--- config.mk ---
export PLATFORM = asap7
export DESIGN_NAME = fib_sequencer
export DESIGN_NICKNAME = d
export VERILOG_FILES = /design/src/rtl/fib_pkg.sv /design/src/rtl/fib_sequencer_adder.sv /design/src/rtl/fib_sequencer.sv
export SDC_FILE = /design/constraint.sdc
export NUM_CORES = 1
export LEC_CHECK = 0
export ABC_AREA = 1
export ABC_CLOCK_PERIOD_IN_PS = 290
export BUFFER_PORTS_ARGS = -buffer_cell BUFx2_ASAP7_75t_R
export CAP_MARGIN = 20
export CORE_UTILIZATION = 58
export CORNER = TC
export CTS_CLUSTER_SIZE = 24
export DETAILED_ROUTE_END_ITERATION = 7
export GPL_TIMING_DRIVEN = 0
export HOLD_SLACK_MARGIN = 10.0
export PLACE_DENSITY = 0.81
export SYNTH_ARGS = -nofsm -noshare
export SYNTH_HDL_FRONTEND = slang
export SYNTH_SLANG_ARGS = --single-unit
--- constraint.sdc ---
# times in ps, capacitances in fF
create_clock -name clk -period 290 [get_ports clk]
set_input_delay 43.5 -clock clk [delete_from_list [all_inputs] [get_ports clk]]
set_output_delay 43.5 -clock clk [all_outputs]
set_load 2 [all_outputs]
--- src/rtl/fib_pkg.sv ---
// fib_pkg: shared state encoding and default widths for the Fibonacci sequencer
package fib_pkg;
  typedef enum logic [1:0] {IDLE = 2'd0, RUN = 2'd1, DONE = 2'd2} state_t;
  localparam int FIB_WIDTH = 4;
  localparam int FIB_CNT_W = 4;
endpackage

--- src/rtl/fib_sequencer_adder.sv ---
// fib_adder: WIDTH-bit unsigned adder exposing the carry out
module fib_adder #(
  parameter int WIDTH = 4
) (
  input  logic [WIDTH-1:0] a,
  input  logic [WIDTH-1:0] b,
  output logic [WIDTH-1:0] sum,
  output logic             carry
);
  assign {carry, sum} = {1'b0, a} + {1'b0, b};
endmodule

--- src/rtl/fib_sequencer.sv ---
// fib_sequencer: emits F(0)..F(n-1) one per clock, truncating with a sticky overflow flag
module fib_sequencer
  import fib_pkg::*;
#(
  parameter int WIDTH = FIB_WIDTH,
  parameter int CNT_W = FIB_CNT_W
) (
  input  logic             clk,
  input  logic             reset,
  input  logic             start,
  input  logic [CNT_W-1:0] n_terms,
  output logic             ready,
  output logic [WIDTH-1:0] term,
  output logic             term_valid,
  output logic [CNT_W-1:0] term_idx,
  output logic             done,
  output logic             overflow
);
  state_t state, state_n;
  logic [WIDTH-1:0] a, b, a_n, b_n, sum;
  logic [CNT_W-1:0] idx, idx_n, n_lat, n_lat_n;
  logic a_inv, b_inv, a_inv_n, b_inv_n, ovf_n, carry;
  fib_adder #(.WIDTH(WIDTH)) u_add (.a(a), .b(b), .sum(sum), .carry(carry));
  always_comb begin
    state_n = state;
    a_n = a;
    b_n = b;
    idx_n = idx;
    n_lat_n = n_lat;
    a_inv_n = a_inv;
    b_inv_n = b_inv;
    ovf_n = overflow;
    if (state == IDLE && start) begin
      ovf_n = 1'b0;
      state_n = n_terms != '0 ? RUN : DONE;
      if (n_terms != '0) begin
        a_n = '0;
        b_n = WIDTH'(1);
        a_inv_n = 1'b0;
        b_inv_n = 1'b0;
        idx_n = '0;
        n_lat_n = n_terms;
      end
    end else if (state == RUN && a_inv) begin
      ovf_n = 1'b1;
      state_n = DONE;
    end else if (state == RUN) begin
      a_n = b;
      a_inv_n = b_inv;
      b_n = sum;
      b_inv_n = carry | a_inv | b_inv;
      idx_n = idx + 1'b1;
      state_n = idx == n_lat - 1'b1 ? DONE : RUN;
    end else if (state == DONE) begin
      state_n = IDLE;
    end
  end
  always_ff @(posedge clk) begin
    if (reset) begin
      state <= IDLE;
      a <= '0;
      b <= '0;
      idx <= '0;
      n_lat <= '0;
      a_inv <= 1'b0;
      b_inv <= 1'b0;
      overflow <= 1'b0;
    end else begin
      state <= state_n;
      a <= a_n;
      b <= b_n;
      idx <= idx_n;
      n_lat <= n_lat_n;
      a_inv <= a_inv_n;
      b_inv <= b_inv_n;
      overflow <= ovf_n;
    end
  end
  assign ready = state == IDLE;
  assign done = state == DONE;
  assign term_valid = state == RUN && !a_inv;
  assign term = term_valid ? a : '0;
  assign term_idx = term_valid ? idx : '0;
endmodule
==> results by group, run 1 <==
Die
  • Initial Util: 0.609
  • Die Y: 7.89 um
  • Row count: 21
  • Boundary Pins: 19
  • Die Wd: 7.89 um
  • CORE AREA: 33.1 um^2
  • Die area: 62.3 um^2

Setup path
  • Max stage delay on crit path: 61 ps
  • Crit path capture type: output port
  • CP bufs+invs: 2
  • Critical path data required time: 247 ps
  • CP Max Fanout: 16
  • Worst Path Arrival: 233 ps
  • Reg2Reg Depth: 8
  • Worst setup path class: reg -> out
  • Top delay family on crit path: simple AND/OR/NAND/NOR gates
  • Slack of the worst reg-to-reg path: 37 ps
  • CP cell instances: INVx1, NOR2x2, AND3x1, BUFx2
  • Crit-path slowest cell: DFFHQNx1
  • Startpoint Class: flip-flop
  • Crit Reg-Reg Endpoint: b[0]
  • Worst reg2reg startpoint: state[1]

Route
  • DRC Markers: 0
  • Iter 0 DRT Violations: 17
  • First drt pass iteration count: 2
  • DRT antenna net count: 0
  • Vias per cell: 6.30
  • Routed vias: 1475
  • Total Wirelength: 348 um
  • Post-DR wirelength/cell: 1.49 um

Synthesis
  • Post-Syn Nets: 179
  • Avg Cell Area, Syn: 0.118 um^2
  • FF+latch count, synth: 21
  • Syn. warnings: 1
  • Mapped cell area: 20.1 um^2
  • Post-Synthesis Cells: 171
  • Synth unique cells: 26
  • Seq/Total Area, Yosys: 0.304

Worst hold path
  • Hold Crit Endpoint: b[2]
  • Worst hold path startpoint: reset
  • Hold crit path type: in -> reg
  • WHS Path Cells: 2

GRT
  • Remaining Overflow, GRT: 0
  • Vias in the first global route: 1348
  • First-pass GRT wire length: 570 um
  • GRT Total Usage: 0.0732
  • Largest net degree at the start of global routing: 12

Clocking
  • H-tree levels: 1
  • Clk sink count: 21
  • CTS root buffer: BUFx2
  • Clock-pin slew on the worst setup and hold paths: 36 ps
  • CTS tree: built
  • CTS Hold Buffers Added: 0
  • Max Buffers Root-to-Sink: 2
  • TritonCTS buffer count: 3
  • Worst-Skew Late Latency: 47 ps

STA
  • Slew @ Worst Pin: 68.5 ps
  • Setup Skew: 3.51 ps
  • Final setup violation count: 0
  • Unrepaired setup endpoints after global routing: false
  • Final period utilization: 0.952
  • Max-slew violation total from the final report: 0
  • Max Freq: 3620 MHz
  • Post-route setup TNS: 0 ps
  • Hold_ws: 14.3 ps
  • Final hold violations: 0
  • Fin crit period: 276 ps
  • Slew margin rel.: 0.786

Layout
  • Layout cell share with drive strength beyond 1: 0.313
  • N_diodes: 0
  • NumNets Final: 201
  • Area Growth Syn to Fin: 14.0%

Place
  • IO buf count: 17
  • GP Congestion: 0.516
  • HPWL Detailed: 268 um

Job
  • Max-Cap Viols: 0

Power
  • Leak: 20.6 nW
  • Total power: 276 uW
  • Pwr per Cell Area: 12000 nW/um^2
  • Max VDD drop: 0.00848 V

Run status
  • Status: finished clean
## through the flow
step                 util  instance area, um^2  cells  worst slack, ps
floorplan               -                 20.1    171             56.9
global placement    0.683                 22.6    230             25.3
detailed placement  0.683                 22.6    230             24.8
CTS                 0.697                 23.0    235             2.01
global route        0.694                 22.9    234             2.56
finish              0.694                 22.9    234             13.9
## registers in the layout, summed over array words and instances (netlist names)
name and flops:
a 4, b 4, idx 4, n_lat 4, state 2, a_inv 1
b_inv 1, overflow 1
## cell families after synthesis
kind of cell | count (synthesis) | synth area share
adder cells (fa/ha/maj) | 1 | 0.0101
AO/OA/AOI/OAI | 43 | 0.223
flip-flops | 21 | 0.304
XOR/XNOR | 7 | 0.0558
buffers and inverters | 31 | 0.0876
AND/OR/NAND/NOR | 68 | 0.319
## cells in the mapped netlist
cell type  count  area share
XOR2x2         4       0.032
OR4x1          2       0.010
AO21x1        16       0.070
BUFx6f         2       0.014
AO221x1        1      0.0072
OA21x2        10       0.051
FAx1           1       0.010
INVx2          1      0.0029
AND3x1        17       0.074
AND2x2         9       0.039
NAND3x1        3       0.024
OA211x2        1      0.0058
AOI211x1       1      0.0087
BUFx3          1      0.0043
NOR2x2         2       0.014
NAND2x1       20       0.087
AND3x4         1       0.010
INVx1         23       0.050
BUFx2          3       0.011
DFFHQNx1      21        0.30
AOI21x1       11       0.064
OR3x1          1      0.0043
NOR2x1        13       0.056
INVx5          1      0.0051
XNOR2x2        3       0.024
OAI21x1        3       0.017
## area by class of cell
type,instances,area [um^2]
buffer,5,0.510
fill,193,10.1
clock buffer,4,0.292
tap,42,1.22
sequential,21,6.12
inverter,25,1.17
multi-input combinational,119,12.3
timing repair buffer,18,1.33
## layout by cell type, fill, tap and decap left out, drive strengths merged, types with 4 or more instances in the layout
cell type | netlist | layout
AND2 | 9 | 9
AND3 | 18 | 18
AO21 | 16 | 16
AOI21 | 11 | 11
BUF | 6 | 27
DFFHQN | 21 | 21
INV | 25 | 25
NAND2 | 20 | 20
NOR2 | 15 | 15
OA21 | 10 | 10
XOR2 | 4 | 4
## how the worst max path moves through the flow
stage,slack (ps),cells after the start,startpoint,to
after floorplan,57,7,state[1],b[0]
after global placement,25,5,state[1],term[1]
after detailed placement,25,5,state[1],term[2]
after CTS,2,5,state[1],term[2]
after global routing,3,4,state[1],term[3]
final,14,4,state[1],term[2]
## report_power, final
group | internal [mW] | switching (mW) | total, mW
logic | 0.0549 | 0.0698 | 0.125
registers | 0.0997 | 0.0112 | 0.111
clock network | 0.0141 | 0.0261 | 0.0402
## metal layers
layer	share of wire	routed length, um	global-route usage
M2	0.39	137	0.165
M3	0.49	171	0.148
M4	0.083	29	0.0215
M5	0.029	10	0.0216
M6	0	0	0
M7	0	0	0
## what timing repair did
item | in CTS | in global routing
gates cloned | 0 | 0
endpoints found under the setup margin | 8 | 8
gates resized for setup | 1 | 0
pin swaps | 0 | 0
setup buffers | 1 | 0
Power figures use the tool's default switching activity.
==> inputs of run 2 (changes only) <==
ABC_AREA = unset   (was 1)
CORE_UTILIZATION = 57   (was 58)
==> run 2 against run 1 <==
Effect of this change:
- die area shrank 8.9%
- total power fell by 11%
- global-route usage is 0.18 points lower
- largest power group is now sequential cells
- sequential share of layout area up 2.7 points
- largest cell class unchanged
- fmax down 2.2%
- sequential power is 8% lower
- count of clock-buffer cells in the layout unchanged
- clock power grew 32%
- combinational power shrank 28%
- highest routed layer unchanged
- final area fell by 9.1%
- area after synthesis decreased by 13%
- first-iteration DRC count is 47% lower
==> results by group, run 2 <==
GRT
  • Largest net degree at the start of global routing: 13
  • First-pass GRT wire length: 538 um
  • GRT Total Usage: 0.0714
  • Remaining Overflow, GRT: 0
  • Vias in the first global route: 1301

Synthesis
  • Seq/Total Area, Yosys: 0.351
  • Mapped cell area: 17.5 um^2
  • Post-Syn Nets: 147
  • Synth unique cells: 27
  • Syn. warnings: 1
  • Top post-synthesis cells by area: DFFHQNx1 (35%), AND2x2 (7.5%), OA21x2 (5.3%), NOR2x1 (5.0%), OR4x1 (4.1%)
  • FF+latch count, synth: 21
  • Largest area contributor in the netlist: DFFHQNx1
  • Top cells by count, synth: DFFHQNx1 (21), AND2x2 (15), INVx1 (14)
  • Post-synth top area share: 0.351
  • Async SR Flop Fraction: 0
  • Synth Flop Type: DFFHQNx1
  • Most common cell in the synthesized netlist: DFFHQNx1
  • Avg Cell Area, Syn: 0.126 um^2
  • Post-Synthesis Cells: 139

Setup path
  • CP cell instances: BUFx3, OR3x1, BUFx6f, BUFx6f, NOR2x1, BUFx2
  • Crit-path slowest cell: DFFHQNx1
  • Worst path most repeated cell: BUFx6f
  • Startpoint Class: flip-flop
  • Worst setup path class: reg -> out
  • Crit path capture type: output port
  • Worst Path Arrival: 239 ps
  • Critical path data required time: 247 ps
  • Max stage delay on crit path: 56 ps
  • CP Max Fanout: 10

Power
  • Leak: 19.9 nW
  • Pwr per Cell Area: 11800 nW/um^2
  • Max VDD drop: 0.00683 V

Job
  • Max-Cap Viols: 0

Worst hold path
  • Hold crit path type: in -> reg

Place
  • GP Congestion: 0.469
  • IO buf count: 18
  • HPWL Detailed: 220 um

Clocking
  • H-tree levels: 1
  • Clk sink count: 21
  • Clock-pin slew on the worst setup and hold paths: 39 ps
  • TritonCTS buffer count: 3
  • Max Buffers Root-to-Sink: 2
  • Worst-Skew Late Latency: 49 ps
  • CTS root buffer: BUFx2
  • CTS tree: built

STA
  • Slew @ Worst Pin: 75.9 ps
  • Post-route setup TNS: 0 ps
  • Setup Skew: 4.68 ps
  • Hold_ws: 22.9 ps
  • Unrepaired setup endpoints after global routing: true
  • Max-slew violation total from the final report: 0
  • Slew margin rel.: 0.763
  • Final period utilization: 0.973
  • Final hold violations: 0
  • Fin crit period: 282 ps
  • Max Freq: 3540 MHz
  • Final setup violation count: 0

Route
  • DRC Markers: 0
  • Total Wirelength: 303 um
  • Iter 0 DRT Violations: 9
  • DRT antenna net count: 0
  • First drt pass iteration count: 2
  • Routed vias: 1272
  • Vias per cell: 6.20
  • Post-DR wirelength/cell: 1.48 um

Die
  • Die Wd: 7.53 um
  • Boundary Pins: 19
  • Initial Util: 0.593
  • CORE AREA: 29.5 um^2
  • Die area: 56.7 um^2
  • Die Y: 7.53 um
  • Row count: 20

Layout
  • Fillcell total: 168
  • Commonest non-fill, non-tap cell in the layout: BUFx2
  • N_diodes: 0
  • Commonest cells after routing, fill and taps aside: BUFx2 (23), DFFHQNx1 (21), AND2x2 (15)
  • Layout cell share with drive strength beyond 1: 0.436
  • Area Growth Syn to Fin: 19.5%
  • NumNets Final: 174
  • Area of the multi-input gates: 9.99 um^2
  • Register Area: 6.12 um^2

Run status
  • Status: finished clean
## run 2: kinds of logic after synthesis
| kind of cell | after synthesis | synth area share |
|---|---|---|
| AOI/OAI and AO/OA | 27 | 0.170 |
| DFF | 21 | 0.351 |
| adders and majority gates | 4 | 0.0343 |
| and+or+nand+nor | 58 | 0.304 |
| xor gates and xnor gates | 7 | 0.0643 |
| buffers and inverters | 22 | 0.0769 |
## run 2: path summary, 6_finish.rpt
kind | from | endpoint | slack, ps | cells past startpoint
worst max-delay path | state[0] | term[1] | 8 | 6
worst min-delay path | n_terms[1] | n_lat[1] | 23 | 2
worst max register to register | state[0] | idx[3] | 23 | 7
worst min register to register | b_inv | a_inv | 72 | 2
## run 2: where the power goes
group          internal, mW  switching [mW]  total (mW)
clock network        0.0251          0.0280      0.0532
registers            0.0961         0.00606       0.102
logic                0.0439          0.0461      0.0900
total                 0.165          0.0802       0.245
## run 2: layout make-up
cell class                 instances  area share
multi-input combinational         96       0.479
tap                               40      0.0559
sequential                        21       0.294
clock buffer                       4      0.0203
inverter                          15      0.0350
timing repair buffer              23      0.0839
buffer                             6      0.0322
## run 2: per-layer routing
metal	global-route usage	vias up	wire length, um
M6	0	0	0
M4	0.0208	15	22
M7	0	-	0
M3	0.140	59	148
M5	0.0242	0	10
M2	0.164	678	121
M1	-	520	-
## run 2: critical path: cells and delay by family (launching register included)
kind,cells,cell delay [ps]
buf+inv,4,89
simple gates,2,43
flops,1,56
## run 2: timing repair
| item | in CTS | in global routing |
|---|---|---|
| endpoints found under the setup margin | 9 | 7 |
| gates cloned | 0 | 0 |
| hold buffers | 0 | 0 |
| gates resized for setup | 7 | 3 |
| pin swaps | 1 | 0 |
| setup buffers | 5 | 0 |
## run 2: through the flow
stage / worst slack [ps] / power (mW) / utilization / cells / instance area (um^2)
3_5_place_dp: 4.55 / 0.188 / 0.677 / 197 / 19.9
5_1_grt: -2.26 / 0.254 / 0.708 / 205 / 20.8
4_1_cts: 2.21 / 0.245 / 0.706 / 205 / 20.8
6_report: 7.73 / 0.245 / 0.708 / 205 / 20.8
2_1_floorplan: 35.9 / 0.174 / - / 139 / 17.5
3_3_place_gp: 4.74 / 0.187 / 0.677 / 197 / 19.9
==> inputs of run 3 (changes only) <==
ABC_CLOCK_PERIOD_IN_PS = 230   (was 290)
CORE_UTILIZATION = 51   (was 57)
PLACE_DENSITY = 0.76   (was 0.81)
clock period = 230 ps   (was 290 ps; I/O delays follow)
==> run 3 against run 2 <==
Effect of this change:
- the flow now finishes with violations (setup timing)
- setup slack worse by 52 ps
- via count is 3.7% higher
- register-to-register slack worse by 49 ps
- largest cell class unchanged
- sequential share of layout area is 1.7 points lower
- global-route usage is 0.47 points lower
- sequential power is 25% higher
- highest routed layer unchanged
- clock skew is 0.40 ps higher
- non-clock buffer count is 6 higher
- wire length is 4.3% higher
==> results by group, run 3 (synthesized netlist as in run 2, its figures left out) <==
Run status
  • Status: finished, violations left
  • Failing checks: setup timing

Clocking
  • Clock-pin slew on the worst setup and hold paths: 39 ps
  • TritonCTS buffer count: 3
  • Max Buffers Root-to-Sink: 2
  • CTS root buffer: BUFx2
  • H-tree levels: 1
  • CTS Hold Buffers Added: 0
  • CTS tree: built
  • Clk sink count: 21
  • Worst-Skew Late Latency: 49 ps

STA
  • Slew margin rel.: 0.826
  • Unrepaired setup endpoints after global routing: true
  • Final setup violation count: 12
  • Final WS setup: -44.1 ps
  • Slew @ Worst Pin: 55.7 ps
  • Max-slew violation total from the final report: 0
  • Final period utilization: 1.19
  • Hold_ws: 12.8 ps
  • Fin crit period: 274 ps
  • Max Freq: 3650 MHz
  • Setup Skew: 5.08 ps
  • Final hold violations: 0

Layout
  • Commonest cells after routing, fill and taps aside: DFFHQNx1 (21), BUFx2 (19), INVx1 (14)
  • Register Area: 6.12 um^2
  • N_diodes: 0
  • Area of the multi-input gates: 10.4 um^2
  • Fillcell total: 181
  • NumNets Final: 180
  • Commonest non-fill, non-tap cell in the layout: DFFHQNx1
  • Area Growth Syn to Fin: 26.9%
  • Layout cell share with drive strength beyond 1: 0.468
  • Post-route design area: 22.1 um^2

Setup path
  • Critical path data required time: 196 ps
  • Crit path capture type: output port
  • Reg2Reg Depth: 7
  • Worst Path Arrival: 240 ps
  • Worst reg2reg startpoint: state[1]
  • Crit. Startpoint: state[1]
  • Startpoint Class: flip-flop
  • CP endpoint: term_idx[1]
  • Slack of the worst reg-to-reg path: -26 ps
  • CP Max Fanout: 8
  • Crit Reg-Reg Endpoint: idx[3]
  • Worst setup path class: reg -> out

Worst hold path
  • Hold crit path type: in -> reg

Power
  • Leak: 22.4 nW
  • Sw frac: 0.323
  • Clock Power Share: 0.202
  • Max VDD drop: 0.00884 V
  • Logic pwr share: 0.408
  • Total power: 329 uW
  • Flop pwr share: 0.391
  • P_sw: 106 uW
  • P_int: 222 uW
  • Pwr per Cell Area: 14800 nW/um^2

Place
  • Cell Area, Placed: 20.0 um^2
  • HPWL Detailed: 227 um
  • IO buf count: 18
  • GP Congestion: 0.466

Route
  • First drt pass iteration count: 2
  • Iter 0 DRT Violations: 26
  • DRC Markers: 0
  • DR WL M4: 19 um
  • Vias per cell: 6.19
  • M2 WL: 125 um
  • DRT antenna net count: 0
  • Post-DR wirelength/cell: 1.48 um
  • Total Wirelength: 316 um
  • Routed vias: 1319
  • M3 routed WL: 156 um

GRT
  • Remaining Overflow, GRT: 0
  • GRT Total Usage: 0.0667
  • Vias in the first global route: 1299
  • First-pass GRT wire length: 527 um
  • Largest net degree at the start of global routing: 13

Die
  • Boundary Pins: 19
  • Die area: 61.6 um^2
  • Row count: 21
  • Die Wd: 7.85 um
  • CORE AREA: 32.8 um^2
  • Die Y: 7.85 um
  • Initial Util: 0.533

Job
  • Max-Cap Viols: 0
-- run 3: through the flow --
| stage | setup TNS [ps] | cells | util | setup WS (ps) |
|---|---|---|---|---|
| finish | -410 | 213 | 0.676 | -44.1 |
| global route | -501 | 213 | 0.676 | -51.3 |
| CTS | -413 | 215 | 0.683 | -44.0 |
| detailed placement | -543 | 199 | 0.612 | -43.1 |
| global placement | -468 | 199 | 0.612 | -40.2 |
| floorplan | -101 | 139 | - | -15.8 |
-- run 3: worst min-delay path by stage --
stage,end,cells past startpoint,start,slack (ps)
2_1_floorplan,n_lat[1],1,n_terms[1],54
3_3_place_gp,n_lat[1],2,n_terms[1],71
3_5_place_dp,n_lat[1],2,n_terms[1],72
4_1_cts,n_lat[1],2,n_terms[1],13
5_1_grt,n_lat[1],2,n_terms[1],11
6_report,n_lat[1],2,n_terms[1],13
-- run 3: layer usage --
layer	track usage	share of wire	vias up
M7	0	0	-
M6	0	0	0
M5	0.0216	0.044	0
M4	0.0174	0.060	17
M3	0.144	0.49	46
M2	0.141	0.40	724
M1	-	-	532
-- run 3: worst max-delay path: stages (launching register included) --
cell and delay (ps):
DFFHQNx1 62, INVx1 14, OR3x1 31, BUFx6f 22, INVx6 9, BUFx12f 17, AND2x4 19, BUFx6f 15
-- run 3: cell type report --
class | count | area share
multi-input cells | 96 | 0.467
flip-flops and latches | 21 | 0.276
repair buffers | 30 | 0.117
well taps | 42 | 0.0553
inverters | 15 | 0.0329
plain buffers | 5 | 0.0316
clock buffers | 4 | 0.0191
-- run 3: power groups by stage --
stage          clock [mW]  sequential, mW  combinational (mW)
2_1_floorplan           0           0.134              0.0870
3_3_place_gp            0           0.135               0.102
3_5_place_dp            0           0.135               0.103
4_1_cts            0.0660           0.128               0.136
5_1_grt            0.0688           0.129               0.139
6_report           0.0663           0.128               0.134
-- run 3: timing repair --
item | 4_1_cts | 5_1_grt
setup endpoints to repair | 24 | 22
pin swaps | 2 | 3
setup buffers | 12 | 0
resized for setup | 26 | 0
